<file path="src/rtl/my_mult.sv">
// Two-stage signed fixed-point multiplier. It multiplies two Q16.16 operands,
// scales the product into a saturated 14-bit DAC code and sign-extends the code to the bus width.
module my_mult #(
  parameter int DATA_WIDTH = 32,
  parameter int OUT_WIDTH  = 14,
  parameter int INT_WIDTH  = 16,
  parameter int BIT_SHIFT  = 0,
  parameter int INT_FORMAT = 2,
  parameter int DEC_FORMAT = 16
) (
  input  logic                  clk,
  input  logic                  rst_n,
  input  logic [DATA_WIDTH-1:0] a,
  input  logic [DATA_WIDTH-1:0] b,
  output logic [DATA_WIDTH-1:0] p,
  output logic                  sat
);

  localparam int PROD_WIDTH = 2 * DATA_WIDTH;
  localparam int SHIFT      = 2 * DEC_FORMAT - (OUT_WIDTH - INT_FORMAT) - BIT_SHIFT;
  localparam int SHIFT_AMT  = (SHIFT < 0) ? 0 : SHIFT;

  generate
    if (SHIFT < 0) begin : g_bad_shift
      $error("my_mult: BIT_SHIFT too large, scaling shift would be negative");
    end
    if (INT_WIDTH + DEC_FORMAT != DATA_WIDTH) begin : g_bad_format
      $error("my_mult: INT_WIDTH + DEC_FORMAT must equal DATA_WIDTH");
    end
    if (OUT_WIDTH >= DATA_WIDTH) begin : g_bad_out
      $error("my_mult: OUT_WIDTH must be narrower than DATA_WIDTH");
    end
  endgenerate

  logic [DATA_WIDTH-1:0]        a_reg, b_reg;
  logic [DATA_WIDTH-1:0]        p_reg, p_next;
  logic                         sat_reg, sat_next;
  logic signed [PROD_WIDTH-1:0] a_ext, b_ext, product, scaled;
  logic                         in_range;
  logic [OUT_WIDTH-1:0]         code_next;

  always_ff @(posedge clk or negedge rst_n) begin
    if (!rst_n) begin
      a_reg   <= '0;
      b_reg   <= '0;
      p_reg   <= '0;
      sat_reg <= 1'b0;
    end else begin
      a_reg   <= a;
      b_reg   <= b;
      p_reg   <= p_next;
      sat_reg <= sat_next;
    end
  end

  always_comb begin
    a_ext   = {{DATA_WIDTH{a_reg[DATA_WIDTH-1]}}, a_reg};
    b_ext   = {{DATA_WIDTH{b_reg[DATA_WIDTH-1]}}, b_reg};
    // The full-width product cannot overflow: even (-2^31)^2 = 2^62 fits.
    product = a_ext * b_ext;
    scaled  = product >>> SHIFT_AMT;

    // The value fits the code when every bit above the code's sign bit matches that sign bit.
    in_range = (&scaled[PROD_WIDTH-1:OUT_WIDTH-1]) | ~(|scaled[PROD_WIDTH-1:OUT_WIDTH-1]);

    code_next = scaled[OUT_WIDTH-1:0];
    sat_next  = 1'b0;
    if (!in_range) begin
      sat_next = 1'b1;
      if (scaled[PROD_WIDTH-1]) begin
        code_next = {1'b1, {(OUT_WIDTH-1){1'b0}}};
      end else begin
        code_next = {1'b0, {(OUT_WIDTH-1){1'b1}}};
      end
    end

    p_next = {{(DATA_WIDTH-OUT_WIDTH){code_next[OUT_WIDTH-1]}}, code_next};
  end

  assign p   = p_reg;
  assign sat = sat_reg;

endmodule

</file>
<file path="config.mk">
export PLATFORM = ihp-sg13g2
export DESIGN_NAME = my_mult
export DESIGN_NICKNAME = d
export VERILOG_FILES = /design/src/rtl/my_mult.sv
export SDC_FILE = /design/constraint.sdc
export NUM_CORES = 2
export LEC_CHECK = 0
export ABC_AREA = 1
export BUFFER_PORTS_ARGS = -buffer_cell sg13g2_buf_1
export CORE_UTILIZATION = 60
export CTS_CLUSTER_SIZE = 6
export DETAILED_ROUTE_END_ITERATION = 12
export GPL_TIMING_DRIVEN = 0
export PLACE_DENSITY = 0.83
export SKIP_CTS_REPAIR_TIMING = 1
export SLEW_MARGIN = 25
export SYNTH_ARGS = -nofsm -noshare
export SYNTH_HDL_FRONTEND = slang
export SYNTH_SLANG_ARGS = --single-unit
</file>
<file path="constraint.sdc">
create_clock -name clk -period 5.4 [get_ports clk]
set_input_delay 0.81 -clock clk [delete_from_list [all_inputs] [get_ports clk]]
set_output_delay 0.81 -clock clk [all_outputs]
set_load 0.01 [all_outputs]
</file>
==> results.toml <==
[status]
run_status = "finished, violations left"
violations = "fanout limit, setup timing"

[global_routing]
grt_max_degree = 17
vias_in_the_first_global_route = 43899
first_pass_grt_wire_length_mm = 280
antenna_violations_before_repair = 1
grt-ovfl-total = 0
grtUsageTotal_pct = 13.9

[worst_setup_path]
cp_delay_by_family_top = "XOR/XNOR gates"
cp.arrival_ns = 6.83
timing.rr.end = "p[9]"
cp-end-kind = "register"
cell_depth_of_the_worst_setup_path = 56
timing.setup.critical_path_class = "reg2reg"
cp-startpoint = "a_reg[2]"
timing.critical_path.mode_cell = "sg13g2_nand2_2"
timing.reg2reg.setup_slack_ns = -1.29
worst-path-buf-inv = 12
setup.worst_path.end = "p[9]"
path_max_fanout = 8
worstSetupStartpointType = "register"
worstReg2RegStart = "a_reg[2]"
cpPeakStageDelay_ns = 0.58
crit_path_top_delay_cell = "sg13g2_nand3_1"
timing.reg2reg.worst_path_depth = 56
cp.required_ns = 5.53

[sta]
worst-slew-pin-transition_ns = 0.710
totalNegativeSetupSlack_ns = -17.59
drv_fanout = 1
maxClockFrequency_ghz = 0.149
number_of_failing_setup_endpoints_in_the_final_timing_report = 15
tmin_final_ns = 6.69
final_critical_path_setup_slack_ns = -1.29
final-max-slew-violation-count = 0
holdWs_ns = 0.629
slew-limit-headroom_pct = 71.7
post_route_clock_period_utilization_pct = 124
finClkSkew_ns = 0.0230
finalHoldViolCount = 0
rsz0062_at_grt = "yes"

[finish]
ratio_of_cells_with_drive_above_1_in_the_final_layout_pct = 9.03
design.final.nets = 8404
area_growth_syn_to_layout_pct = 6.22
antenna_cells_inserted = 0
multiInputGateArea_sq_mm = 0.0689
fillerInstances = 7461
utilization_pct = 64.5
layout.area.seq_sq_mm = 0.00388

[clock_tree]
clock-root-buffer = "sg13g2_buf_16"
clk_pin_slew_ns = 0.03
clk_path_buf_depth = 2
cts_buffers = 17
cts_sinks = 79
htree_num_levels = 4
insertion_delay_ns = 0.25
tritoncts_clock_tree = "done"

[run]
timing.max_cap.violations = 0

[logic_synthesis]
yosys-top-cells-count = "sg13g2_nand2_1 (1589), sg13g2_xor2_1 (1131), sg13g2_xnor2_1 (888), sg13g2_inv_1 (765), sg13g2_nor2_1 (635)"
post-synth-top-area-fraction_pct = 19.9
syn_nets = 7922
post_synth_inst_count = 7856
synth.cell_area_sq_mm = 0.0826
yosys_most_used_dff = "sg13g2_dfrbpq_1"
post_synth_num_cell_types = 34
syn_area_cell_sq_um = 10.5
yosysWarningCount = 1
postSynthRegisterBits = 79
synthDominantAreaCellType = "sg13g2_xor2_1"
netlist_top_cells_area = "sg13g2_xor2_1 (20%), sg13g2_xnor2_1 (16%), sg13g2_nand2_1 (14%)"
ys_seq_area_share_pct = 4.69
synth_most_common_cell = "sg13g2_nand2_1"

[routing]
final_antenna_net_count = 0
route.vias.total = 47921
wl_per_cell_microns = 22.1
drc_violation_total_after_the_first_tritonroute_iteration = 3020
finalWirelength_mm = 184
drt_drc_violations_left = 0
dr.pass1.iters = 5
via_cell_ratio = 5.75

[place]
portBuffers = 98
gp_routability_congestion = 0.485
hpwl_mm = 161

[die]
initial_core_util_pct = 60.8
core_area_sq_mm = 0.136
dieArea_sq_mm = 0.165
floorplan.die.height_microns = 406
floorplan.die.width_microns = 406
top_level_port_count = 99
tap-cell-count = 0
core.rowCount = 97

[hold_path]
holdCritPathClass = "in2reg"
[per-layer routing]
metal | vias up | part of all wire [%] | wire, microns | global-route usage, %
Metal4 | 57 | 9.2 | 17000 | 1.45
Metal1 | 25021 | - | - | -
Metal2 | 20709 | 48 | 89100 | 33.2
Metal3 | 2134 | 42 | 76800 | 22.0
Metal5 | - | 0.60 | 1100 | 0.188
[cells in the final DEF (no fill, tap or decap), types with 112 or more instances in the layout]
master,n
sg13g2_xnor2_1,888
sg13g2_nand2_2,222
sg13g2_nand2b_1,243
sg13g2_nand3_1,234
sg13g2_a21oi_1,557
sg13g2_nor2_1,627
sg13g2_xor2_1,1131
sg13g2_nand2_1,1565
sg13g2_buf_4,112
sg13g2_inv_1,765
sg13g2_and2_1,282
sg13g2_a21o_1,284
sg13g2_buf_1,437
sg13g2_buf_2,173
sg13g2_o21ai_1,221
sg13g2_nor2b_1,167
[worst min-delay path by stage]
stage / slack (ns) / startpoint / cells past startpoint / endpoint
detailed placement: 0.89 / a[28] / 1 / a_reg[28]
floorplan: 0.84 / a_reg[18] / 11 / p[1]
finish: 0.63 / a[30] / 1 / a_reg[30]
global route: 0.45 / b[31] / 1 / b_reg[31]
CTS: 0.52 / b[13] / 1 / b_reg[13]
global placement: 0.89 / b[3] / 1 / b_reg[3]
[worst reg2reg max path: cells and delay by family (launching register included)]
family,cells,stage delay (ns)
xor+xnor,17,2.83
simple gates,26,2.21
buf+inv,12,1.21
flops,1,0.19
compound gates,1,0.16
[layout make-up]
| class | instances | area share, % |
|---|---|---|
| inverter | 791 | 5.00 |
| timing repair buffer | 464 | 4.70 |
| sequential | 79 | 4.42 |
| buffer | 376 | 6.46 |
| multi-input combinational | 6609 | 78.5 |
| clock buffer | 17 | 0.879 |
| clock inverter | 1 | 0.00621 |
[kinds of logic (layout without fill, tap and decap cells)]
logic type      after synthesis  in the layout  share of synthesized area, %
compound gates             1122           1122                          13.7
flops                        79             79                          4.69
simple gates               3468           3468                          33.9
buf+inv                    1168           1649                          12.2
xor+xnor                   2019           2019                          35.5
[metrics by stage]
stage / cells / area (sq um) / setup slack, ns
final: 8337 / 87700 / -1.29
after global routing: 8337 / 87700 / -1.61
after CTS: 8206 / 85700 / -2.40
after detailed placement: 8188 / 85000 / -2.27
after global placement: 7954 / 83300 / -1.03
after floorplan: 7856 / 82600 / 0.600
Power is not shown: default switching activity piles up to over one toggle a cycle in this logic, so the estimate is an artifact.
